**config.mk**
```make
export PLATFORM = asap7
export DESIGN_NAME = multi_speed_counter
export DESIGN_NICKNAME = d
export VERILOG_FILES = /design/src/rtl/multi_speed_counter_pkg.sv /design/src/rtl/seg7_decode.sv /design/src/rtl/multi_speed_counter.sv
export SDC_FILE = /design/constraint.sdc
export NUM_CORES = 1
export LEC_CHECK = 0
export BUFFER_PORTS_ARGS = -buffer_cell BUFx2_ASAP7_75t_R
export CORE_MARGIN = 0.5
export CORE_UTILIZATION = 57
export CORNER = TC
export CTS_BUF_LIST = BUFx4_ASAP7_75t_R
export DETAILED_ROUTE_END_ITERATION = 12
export PLACE_DENSITY = 0.79
export REMOVE_ABC_BUFFERS = 1
export SLEW_MARGIN = 10
export SYNTH_ARGS = -nofsm -noshare
export SYNTH_HDL_FRONTEND = slang
export SYNTH_SLANG_ARGS = --single-unit
```
**constraint.sdc**
```tcl
# times in ps, capacitances in fF
create_clock -name clk -period 386 [get_ports clk]
set_input_delay 77.2 -clock clk [delete_from_list [all_inputs] [get_ports clk]]
set_output_delay 77.2 -clock clk [all_outputs]
set_load 5 [all_outputs]
```
**src/rtl/multi_speed_counter_pkg.sv**
```systemverilog
// Shared constants for the multi-speed BCD counter: speed-select encoding,
// BCD digit width and the seven-segment glyph table.
package multi_speed_counter_pkg;

  localparam int BCD_W = 4;

  localparam logic [1:0] SPEED_HOLD = 2'b00;
  localparam logic [1:0] SPEED_SLOW = 2'b01;
  localparam logic [1:0] SPEED_MED  = 2'b10;
  localparam logic [1:0] SPEED_FAST = 2'b11;

  // Active-low {g,f,e,d,c,b,a}; entry n is the glyph for digit n.
  localparam logic [9:0][6:0] SEG_TABLE = {
    7'b0010000,
    7'b0000000,
    7'b1111000,
    7'b0000010,
    7'b0010010,
    7'b0011001,
    7'b0110000,
    7'b0100100,
    7'b1111001,
    7'b1000000
  };

  localparam logic [6:0] SEG_BLANK = 7'b1111111;

endpackage

```
**src/rtl/seg7_decode.sv**
```systemverilog
// Combinational BCD to active-low seven-segment decoder.
// Codes above 9 cannot occur in the counter; they blank the digit.
module seg7_decode
  import multi_speed_counter_pkg::*;
(
  input  logic [BCD_W-1:0] bcd,
  output logic [6:0]       seg
);

  always_comb begin
    seg = SEG_BLANK;
    if (bcd <= 4'd9) seg = SEG_TABLE[bcd];
  end

endmodule

```
**src/rtl/multi_speed_counter.sv**
```systemverilog
// Cascaded BCD up/down counter advanced by a selectable-rate prescaler tick,
// shown on a multiplexed active-low seven-segment display.
module multi_speed_counter
  import multi_speed_counter_pkg::*;
#(
  parameter int DIGITS    = 4,
  parameter int DIV_BITS  = 22,
  parameter int SCAN_BITS = 16
) (
  input  logic              clk,
  input  logic              rst,
  input  logic [1:0]        sw,
  input  logic              dir,
  output logic [6:0]        seg,
  output logic [DIGITS-1:0] an
);

  localparam int PRE_W  = DIV_BITS + 2;
  localparam int IDX_W  = (DIGITS > 1) ? $clog2(DIGITS) : 1;
  localparam int SCAN_W = SCAN_BITS + IDX_W;

  logic [1:0]                   sw_meta, sw_sync, sw_last;
  logic                         dir_meta, dir_sync;
  logic [PRE_W-1:0]             pre, pre_last;
  logic                         sw_changed, tick;
  logic [SCAN_W-1:0]            scan;
  logic [IDX_W-1:0]             idx;
  logic [DIGITS-1:0][BCD_W-1:0] digits, digits_next;
  logic [BCD_W-1:0]             digit_sel;
  logic [6:0]                   seg_dec;

  always_ff @(posedge clk or negedge rst) begin
    if (!rst) begin
      sw_meta  <= '0;
      sw_sync  <= '0;
      sw_last  <= '0;
      dir_meta <= 1'b0;
      dir_sync <= 1'b0;
    end else begin
      sw_meta  <= sw;
      sw_sync  <= sw_meta;
      sw_last  <= sw_sync;
      dir_meta <= dir;
      dir_sync <= dir_meta;
    end
  end

  always_comb begin
    pre_last = '1;
    case (sw_sync)
      SPEED_FAST: pre_last = PRE_W'({DIV_BITS{1'b1}});
      SPEED_MED:  pre_last = PRE_W'({(DIV_BITS + 1){1'b1}});
      SPEED_SLOW: pre_last = '1;
      default:    pre_last = '1;
    endcase
  end

  // A speed change restarts the period so the first tick at the new rate is a full one.
  assign sw_changed = (sw_sync != sw_last);
  assign tick       = !sw_changed && (sw_sync != SPEED_HOLD) && (pre == pre_last);

  always_ff @(posedge clk or negedge rst) begin
    if (!rst) begin
      pre <= '0;
    end else if (sw_changed || tick) begin
      pre <= '0;
    end else if (sw_sync != SPEED_HOLD) begin
      pre <= pre + PRE_W'(1);
    end
  end

  // Ripple carry/borrow through the digits within a single cycle.
  always_comb begin
    logic carry;
    carry       = tick;
    digits_next = digits;
    for (int i = 0; i < DIGITS; i++) begin
      if (carry) begin
        if (!dir_sync) begin
          if (digits[i] == 4'd9) begin
            digits_next[i] = '0;
          end else begin
            digits_next[i] = digits[i] + 4'd1;
            carry          = 1'b0;
          end
        end else begin
          if (digits[i] == 4'd0) begin
            digits_next[i] = 4'd9;
          end else begin
            digits_next[i] = digits[i] - 4'd1;
            carry          = 1'b0;
          end
        end
      end
    end
  end

  always_ff @(posedge clk or negedge rst) begin
    if (!rst) digits <= '0;
    else      digits <= digits_next;
  end

  always_ff @(posedge clk or negedge rst) begin
    if (!rst) scan <= '0;
    else      scan <= scan + SCAN_W'(1);
  end

  assign idx       = IDX_W'(32'(scan[SCAN_W-1 -: IDX_W]) % DIGITS);
  assign digit_sel = digits[idx];

  seg7_decode u_seg7_decode (
    .bcd (digit_sel),
    .seg (seg_dec)
  );

  // an and seg are registered together so the glyph never straddles a digit change.
  always_ff @(posedge clk or negedge rst) begin
    if (!rst) begin
      an  <= ~DIGITS'(1);
      seg <= SEG_TABLE[0];
    end else begin
      an  <= ~(DIGITS'(1) << idx);
      seg <= seg_dec;
    end
  end

endmodule

```
==> out/results.txt, run 1 <==
die width: 11.4 um
CTS Hold Buffers Added: 0
fin util: 65.8%
post-detail-place hpwl: 693 um
level count of the clock H-tree: 3
post-CTS resize count: 0
GRT Util Overall: 9.36%
Critical path origin: pre[5]
FF+latch count, synth: 77
Cells after Synth: 412
Synth warnings: 1
CP Class: reg -> reg
Seq/Total Area, Yosys: 47.1%
status: completed
total chip power: 0.311 mW
mapped cell area: 62.0 um^2
Clock Pin Slew Worst Setup and Hold Paths: 24 ps
Critical Path RT: 444 ps
post-synthesis adder-cell area fraction: 0%
CP Max Fanout: 22
Hold Path Sink: sw_meta[0]
deepest clock path buffer count: 2
nets: 514
RePlAce Congestion: 0.552
gr ovfl total: 0
post-route ant nets: 0
Hold Path Stages: 1
Initial Utilization: 58.3%
simple-gate share of the synthesized area: 21.5%
cell repeated most along the worst path: NOR2x1
PwrDens: 4440 nW/um^2
clock root buffer: BUFx4
skew final: 4.45 ps
Synth area leaders: DFFASRHQNx1 47%, XOR2x2 5.2%, AND3x1 4.0%, AO21x1 3.8%, AND2x2 3.1%
post-synth cell types: 32
# IOs: 16
largest family of logic cells by synthesized area: simple AND/OR/NAND/NOR gates
Diodes inserted: 0
CORE AREA: 106 um^2
clk sinks: 77
area share of the largest cell type after synthesis: 47.1%
R2R Path Start: pre[5]
Max rail drop VDD: 2690 uV
first-pass GRT wire length: 1610 um
critical path's slowest cell: DFFASRHQNx1
R2R depth: 6
Via Count: 3986
Vert. Die Dim: 11.4 um
Worst Setup Start Kind: flop
Hold Crit Start: sw[0]
Synth top cells by count: 77 x DFFASRHQNx1, 41 x INVx1, 28 x AND3x1
top cell type by total area after synthesis: DFFASRHQNx1
Top FF cell, synth: DFFASRHQNx1
Critical R2R Capture: pre[11]
DR WL/cell: 1.62 um
WL M3: 511 um
critical path, cell by cell: OR3x1 -> OR5x1 -> OR2x2 -> NOR2x1 -> NOR2x1 -> AND2x2
fmax: 2750 MHz
Tmin final: 363 ps
Clk Latency, worst-skew pair: 65 ps
asr flop ratio synth: 100%
vias in the first global route: 3676
Compound-Gate Fraction of Synth Area: 17.5%
largest net degree at the start of global routing: 37
critical path arrival: 421 ps
IO Port Bufs: 15
Setup Buffers After CTS: 0
M4 routed WL: 78 um
CP Capture Type: flop
CTS buffer count: 9
DR pass1 iterations: 4
worst-margin pin slew: 145 ps
Final Hold Vio Count: 0
# setup viols final: 0
WL final: 958 um
syn avg cell area: 0.150 um^2
Rel. slew slack: 54.7%
Static Leakage: 51.7 nW
share of cells above drive strength 1: 28.4%
CTS tree: built
Tcrit/Tclk final: 94.1%
number of vias per cell: 6.76
most frequent cell after synthesis: DFFASRHQNx1
Layout area overhead: 12.9%
die area: 131 um^2
unrepaired setup endpoints after global routing: false
initial drt markers: 85
placement row count: 38
Pins Over Slew Limit: 0
Max-cap violations: 0
XOR/XNOR share of the synthesized area: 8.56%
CP peak stage delay: 76 ps
DRT M2 WL: 352 um
drc violations: 0
Hold/Removal Path Class: in -> reg
R2R setup slack: 23 ps
-- how the worst max path moves through the flow --
stage | endpoint | slack (ps)
after floorplan | digits[13] | -8
after global placement | scan[17] | 32
after detailed placement | pre[11] | 26
after CTS | pre[11] | 22
after global routing | pre[17] | 11
final | pre[11] | 23
-- flip-flops by register name (all words and copies together) (netlist names), 2 cells and up --
register,count
sw_sync,2
sw_last,2
seg,7
digits,16
scan,18
an,4
sw_meta,2
pre,24
-- power breakdown --
group / internal [mW] / leakage [nW] / switching (mW)
Sequential: 0.141 / 11.6 / 0.00113
Clock: 0.0596 / 1.76 / 0.0802
Combinational: 0.00894 / 38.3 / 0.0195
-- cell type report --
cell class | count | area [um^2]
Clock buffer | 12 | 1.22
Clock inverter | 4 | 0.306
Fill cell | 537 | 36.4
Inverter | 41 | 1.79
Multi-Input combinational cell | 273 | 29.5
Sequential cell | 77 | 29.2
Tap cell | 76 | 2.22
Tie cell | 77 | 3.37
Timing Repair Buffer | 30 | 2.41
-- cells by family after synthesis --
group                     after synthesis
DFF                                    77
AOI/OAI and AO/OA                      94
buffers and inverters                  61
xor gates and xnor gates               33
other                                   1
and+or+nand+nor                       146
-- worst max-delay path, delay by kind of cell, from the launching register on --
kind	cells	cell delay [ps]
flip-flops	1	76
AND/OR/NAND/NOR	6	277
-- metal layers --
metal  vias to the layer above  share of wire (%)  GRT usage, %
M7                           -                  0             0
M6                           0                  0             0
M5                           0                1.7          2.68
M4                          17                8.1          3.04
M3                         198                 53          19.6
M2                        2230                 37          20.7
M1                        1541                  -             -
-- metrics by stage --
| step | hold slack, ps | cell area [um^2] | setup slack, ps | TNS (ps) | std cells |
|---|---|---|---|---|---|
| after floorplan | 46.6 | 63.9 | -7.58 | -15.0 | 468 |
| after global placement | 47.1 | 68.5 | 32.2 | 0 | 574 |
| after detailed placement | 48.1 | 68.5 | 25.6 | 0 | 574 |
| after CTS | 9.16 | 70.0 | 22.1 | 0 | 590 |
| after global routing | 5.47 | 70.0 | 10.7 | 0 | 590 |
| final | 11.0 | 70.0 | 22.7 | 0 | 590 |
-- placed cells by master (no fill, tap or decap), drive strengths merged --
cell,instances
AO221,4
BUF,42
AO211,1
OA211,13
AOI21,6
AOI211,1
TIEHI,77
AO32,4
XNOR2,13
OR4,6
OA31,3
DFFASRHQN,77
OAI21,14
INV,45
NAND3,1
AND3,28
AND5,5
OA21,13
AOI22,1
NAND2,20
NOR2,18
AO31,1
AND2,22
OR5,7
OR2,13
XOR2,20
AO33,2
AO22,4
AND4,5
OR3,21
AO21,27
Power figures use the tool's default switching activity.
==> inputs of run 2 (changes only) <==
--- a/config.mk
+++ b/config.mk
@@ -16,4 +16,6 @@
 export SLEW_MARGIN = 10
 export SYNTH_ARGS = -nofsm -noshare
 export SYNTH_HDL_FRONTEND = slang
+export SYNTH_HIERARCHICAL = 1
+export SYNTH_MINIMUM_KEEP_SIZE = 0
 export SYNTH_SLANG_ARGS = --single-unit
==> run 2 against run 1 <==
Clock skew increased by 0.33 ps. First-iteration DRC count rose by 27%. Die area down 1.8%. Maximum frequency decreased by 3.3%. Utilization grew 0.29 points. Sequential share of layout area grew 0.25 points. Total power fell by 3.2%. Clock-buffer cell count decreased by 3. Critical path type unchanged. Non-clock buffer count rose by 5. Critical path depth grew 1. Via count fell by 2.7%. Design area is 0.60% lower.
==> out/results.txt, run 2 <==
non-filler instance count after layout: 590 (unchanged)
Worst Setup Start Kind: flop
Multi-input gate area: 28.4 um^2 (-3.8%)
CORE AREA: 105 um^2 (-1.0%)
post-CTS resize count: 0 (unchanged)
Post-DP Area: 68.0 um^2 (-0.70%)
status: completed
critical path arrival: 421 ps (about the same)
skew final: 4.78 ps (+0.325 ps)
CP Class: reg -> reg
Pins Over Slew Limit: 0 (unchanged)
WL M3: 483 um (-5.5%)
Cells after Synth: 404 (-1.9%)
placement row count: 38 (unchanged)
asr flop ratio synth: 100% (unchanged)
FF+latch area: 29.2 um^2 (unchanged)
Initial Utilization: 57.7% (-0.58 points)
DP Cell Count: 575 (+0.17%)
post-synth cell types: 34 (+6.3%)
Synth warnings: 33 (+32)
Diodes inserted: 0 (unchanged)
Hold/Removal Path Class: in -> reg
post-route ant nets: 0 (unchanged)
largest registers: pre (24), scan (18), digits (16)
Final Cell Area: 69.6 um^2 (-0.60%)
initial drt markers: 108 (+27%)
CTS buffer count: 9 (unchanged)
CTS Hold Buffers Added: 0 (unchanged)
R2R Path Start: pre[8]
unrepaired setup endpoints after global routing: false
largest net degree at the start of global routing: 49 (+32%)
Synth top cells by count: 77 x DFFASRHQNx1, 41 x INVx1, 30 x AO21x1
Setup Buffers After CTS: 0 (unchanged)
PnR worst setup slack: 10.4 ps (-12.3 ps)
Final Hold Vio Count: 0 (unchanged)
setup tns final: 0 ps (unchanged)
post-detail-place hpwl: 658 um (-5.1%)
Layout area overhead: 14.6%
nets: 515 (+0.19%)
DRT M2 WL: 323 um (-8.2%)
gr ovfl total: 0 (unchanged)
fmax: 2660 MHz (-3.3%)
CTS tree: built
Rel. slew slack: 54.5% (-0.28 points)
share of cells above drive strength 1: 27.6% (-0.78 points)
first-pass GRT wire length: 1520 um (-5.8%)
clock root buffer: BUFx4
die area: 128 um^2 (-1.8%)
# IOs: 16 (unchanged)
DR pass1 iterations: 4 (unchanged)
drc violations: 0 (unchanged)
Tmin final: 376 ps (+12.3 ps)
DR WL/cell: 1.50 um (-7.4%)
level count of the clock H-tree: 3 (unchanged)
M4 routed WL: 65 um (-17%)
flip-flop count of the largest register after layout: 24 (unchanged)
syn avg cell area: 0.150 um^2 (about the same)
die width: 11.3 um (-0.93%)
Critical path origin: pre[8]
Vert. Die Dim: 11.3 um (-0.93%)
Top reg by flops: pre
Clk Latency, worst-skew pair: 64 ps (about the same)
Seq/Total Area, Yosys: 48.1% (+0.97 points)
worst-margin pin slew: 146 ps (+0.897 ps)
R2R depth: 7 (+1)
Tcrit/Tclk final: 97.3% (+3.2 points)
vias in the first global route: 3621 (-1.5%)
deepest clock path buffer count: 2 (unchanged)
max layer used: M5
mapped cell area: 60.7 um^2 (-2.0%)
top cell type by total area after synthesis: DFFASRHQNx1
most frequent cell after synthesis: DFFASRHQNx1
CP Max Fanout: 8 (-64%)
Static Leakage: 52.6 nW (+1.8%)
# setup viols final: 0 (unchanged)
commonest cells after routing, fill and taps aside: 77 x DFFASRHQNx1, 77 x TIEHIx1, 41 x INVx1, 30 x AO21x1, 29 x AND3x1
number of vias per cell: 6.57 (-2.7%)
Critical Path RT: 431 ps (-13 ps)
RePlAce Congestion: 0.528 (-4.3%)
Clock Pin Slew Worst Setup and Hold Paths: 25 ps (about the same)
Synth area leaders: DFFASRHQNx1 48%, AO21x1 4.3%, XOR2x2 4.2%, AND3x1 4.2%, AND2x2 3.9%
Worst Setup EP: digits[15]
PwrDens: 4330 nW/um^2 (-2.6%)
WL final: 887 um (-7.4%)
clk sinks: 77 (unchanged)
CP Capture Type: flop
fill count: 515 (-4.1%)
Critical R2R Capture: digits[15]
FF+latch count, synth: 77 (unchanged)
Max rail drop VDD: 2660 uV (-1.4%)
Via Count: 3878 (-2.7%)
Top FF cell, synth: DFFASRHQNx1
GRT Util Overall: 9.24% (-0.12 points)
total chip power: 0.301 mW (-3.2%)
R2R setup slack: 10 ps (-12 ps)
Hold Path Stages: 1 (unchanged)
Max-cap violations: 0 (unchanged)
IO Port Bufs: 15 (unchanged)
pre-CTS WS: 13.8 ps (-11.9 ps)
area share of the largest cell type after synthesis: 48.1% (+0.97 points)
-- run 2: kinds of logic after synthesis --
kind of cell	Yosys count	share of synthesized area (%)
and+or+nand+nor	154	23.8
AOI/OAI and AO/OA	82	14.5
DFF	77	48.1
buffers and inverters	58	5.14
xor gates and xnor gates	32	8.50
other	1	0.0720
-- run 2: cell type report --
type,count,area share (%)
flip-flops and latches,77,41.9
multi-input cells,268,40.8
tie cells,77,4.84
repair buffers,35,4.25
well taps,76,3.18
inverters,42,2.70
clock buffers,9,1.32
clock inverters,6,0.964
-- run 2: worst max-delay path, cell delays in order (launching register included) --
cell	delay (ps)
DFFASRHQNx1	70
OR4x1	53
OR3x1	43
OR3x1	52
NOR3x1	31
AND5x2	52
AO32x1	33
AO221x1	21
-- run 2: how the worst min path moves through the flow --
stage                 end       start
6_report       sw_meta[0]       sw[0]
5_1_grt        sw_meta[0]       sw[0]
4_1_cts        sw_meta[0]       sw[0]
3_5_place_dp     dir_sync    dir_meta
3_3_place_gp   sw_sync[1]  sw_meta[1]
2_1_floorplan    dir_sync    dir_meta
-- run 2: where the power goes --
group	leakage [nW]	total [mW]	internal, mW	switching (mW)
combinational	39.4	0.0269	0.00808	0.0188
clock	1.57	0.132	0.0485	0.0830
sequential	11.6	0.143	0.141	0.00114
total	52.6	0.301	0.198	0.103
-- run 2: per-stage QoR --
stage	hold slack (ps)	util (%)
floorplan	46.6	-
global placement	47.0	64.6
detailed placement	48.0	64.6
CTS	9.78	66.1
global route	6.26	66.1
finish	11.4	66.1
-- run 2: layer usage --
metal / track usage [%] / vias to the layer above
M1: - / 1501
M2: 20.5 / 2178
M3: 19.8 / 186
M4: 2.03 / 13
M5: 2.89 / 0
M6: 0 / 0
M7: 0 / -
==> inputs of run 3 (changes only) <==
--- a/config.mk
+++ b/config.mk
@@ -7,11 +7,10 @@
 export LEC_CHECK = 0
 export BUFFER_PORTS_ARGS = -buffer_cell BUFx2_ASAP7_75t_R
 export CORE_MARGIN = 0.5
-export CORE_UTILIZATION = 57
+export CORE_UTILIZATION = 30
 export CORNER = TC
 export CTS_BUF_LIST = BUFx4_ASAP7_75t_R
 export DETAILED_ROUTE_END_ITERATION = 12
-export PLACE_DENSITY = 0.79
 export REMOVE_ABC_BUFFERS = 1
 export SLEW_MARGIN = 10
 export SYNTH_ARGS = -nofsm -noshare
==> run 3 against run 2 <==
Setup slack improved by 2.2 ps. First-iteration DRC count rose by 26%. Critical endpoint is now scan[17]. Total power rose by 2.1%. Highest routed layer unchanged. Routed wire length rose by 4.1%. Largest cell class unchanged. Die area rose by 81%.
==> out/results.txt, run 3 (synthesized netlist as in run 2, its figures left out) <==
Via Count: 3825 (-1.4%)
initial drt markers: 136 (+26%)
status: completed
first-pass GRT wire length: 1610 um (+6.1%)
level count of the clock H-tree: 3 (unchanged)
Static Leakage: 52.7 nW (about the same)
largest net degree at the start of global routing: 27 (-45%)
die area: 232 um^2 (+81%)
share of cells above drive strength 1: 28.0% (+0.42 points)
die width: 15.2 um (+35%)
CP Max Fanout: 4 (-4)
Post-DP Area: 68.9 um^2 (+1.3%)
Hold/Removal Path Class: in -> reg
number of vias per cell: 6.16 (-6.3%)
skew final: 4.11 ps (-0.672 ps)
post-route ant nets: 0 (unchanged)
unrepaired setup endpoints after global routing: false
nets: 517 (+0.39%)
RePlAce Congestion: 0.504 (-4.6%)
commonest cells after routing, fill and taps aside: 77 x DFFASRHQNx1, 77 x TIEHIx1, 41 x INVx1, 30 x AO21x1, 29 x AND3x1
drc violations: 0 (unchanged)
Critical Path RT: 431 ps (about the same)
flip-flop count of the largest register after layout: 24 (unchanged)
worst-margin pin slew: 118 ps (-27.9 ps)
PwrDens: 4370 nW/um^2 (+0.97%)
DR WL/cell: 1.49 um (-1.1%)
GRT Util Overall: 5.29% (-4.0 points)
Clk Latency, worst-skew pair: 64 ps (about the same)
clock root buffer: BUFx4
IO Port Bufs: 15 (unchanged)
Multi-input gate area: 28.4 um^2 (unchanged)
DR pass1 iterations: 2 (-2)
gr ovfl total: 0 (unchanged)
Clock Pin Slew Worst Setup and Hold Paths: 25 ps (about the same)
GRT Max-Usage Layer: M2
CP Capture Type: flop
M3 Use GR: 10.8% (-9.0 points)
Worst Setup Start Kind: flop
non-filler instance count after layout: 621 (+5.3%)
Tcrit/Tclk final: 96.7% (-0.58 points)
WL final: 923 um (+4.1%)
deepest clock path buffer count: 2 (unchanged)
CTS tree: built
largest registers: pre (24), scan (18), digits (16)
CORE AREA: 199 um^2 (+89%)
Diodes inserted: 0 (unchanged)
Initial Utilization: 30.6% (-27 points)
Final Cell Area: 70.4 um^2 (+1.1%)
GR Util M2: 11.8% (-8.7 points)
Max-cap violations: 0 (unchanged)
total chip power: 0.307 mW (+2.1%)
CP Class: reg -> reg
Top reg by flops: pre
clk sinks: 77 (unchanged)
vias in the first global route: 3586 (-0.97%)
GR Util M4: 2.24% (+0.21 points)
fill count: 920 (+79%)
Max rail drop VDD: 1650 uV (-38%)
CTS buffer count: 9 (unchanged)
Vert. Die Dim: 15.2 um (+35%)
Setup Buffers After CTS: 0 (unchanged)
# setup viols final: 0 (unchanged)
FF+latch area: 29.2 um^2 (unchanged)
post-detail-place hpwl: 680 um (+3.3%)
fmax: 2680 MHz (+0.60%)
Pins Over Slew Limit: 0 (unchanged)
# IOs: 16 (unchanged)
Tmin final: 373 ps (-2.23 ps)
Layout area overhead: 15.8%
placement row count: 52 (+37%)
critical path arrival: 418 ps (-2 ps)
DP Cell Count: 605 (+5.2%)
Rel. slew slack: 63.2% (+8.7 points)
Final Hold Vio Count: 0 (unchanged)
-- run 3: changes by cell type in the layout (fill, tap and decap cells not counted) --
cell / change
BUFx3: +3
INVx3: -2
BUFx10: -1
BUFx4: +1
CKINVDCx5p33: -1
INVx2: +1
INVx4: +1
INVx6: +1
-- run 3: worst paths after layout --
kind | slack (ps) | to | depth (start not counted) | start
setup / recovery | 13 | scan[17] | 7 | scan[0]
hold / removal | 11 | sw_meta[0] | 1 | sw[0]
setup reg to reg | 13 | scan[17] | 7 | scan[0]
hold reg to reg | 46 | sw_sync[1] | 1 | sw_meta[1]
max in group asynchronous | 261 | dir_meta | 2 | rst
min in group asynchronous | 23 | sw_meta[0] | 1 | rst
-- run 3: critical path, cell delays in order, from the launching register on --
cell	delay [ps]
DFFASRHQNx1	63
OR5x1	63
OR5x1	56
OR4x1	50
OR3x1	40
OR2x2	31
OR3x1	37
XNOR2x1	14
-- run 3: timing repair --
item / CTS / global route
setup endpoints to repair: 0 / 1
gates resized for setup: 0 / 0
hold buffers: 0 / 0
-- run 3: power breakdown --
group	leakage [nW]	total (mW)	internal [mW]	switching, mW
Sequential	11.6	0.143	0.141	0.00113
Combinational	39.3	0.0272	0.00829	0.0189
Clock	1.71	0.138	0.0527	0.0849
Total	52.7	0.307	0.202	0.105
-- run 3: area by class of cell --
type	count	area share, %
inverter	42	2.67
clock buffer	10	1.45
timing repair buffer	37	4.29
clock inverter	6	0.663
tap	104	4.31
tie	77	4.79
multi-input combinational	268	40.3
sequential	77	41.5
-- run 3: routing by layer --
| metal | vias up | wire length, um |
|---|---|---|
| M7 | - | 0 |
| M6 | 0 | 0 |
| M5 | 0 | 10 |
| M4 | 10 | 67 |
| M3 | 155 | 476 |
| M2 | 2154 | 369 |
| M1 | 1506 | - |
-- run 3: per-stage QoR --
step           util, %  hold WS [ps]  TNS (ps)  setup WS [ps]
2_1_floorplan        -          46.6     -5.26          -5.26
3_3_place_gp      34.7          46.9         0           14.3
3_5_place_dp      34.7          47.3         0           9.66
4_1_cts           35.4          7.66         0           11.2
5_1_grt           35.4          3.32         0          0.905
6_report          35.4          10.8         0           12.7
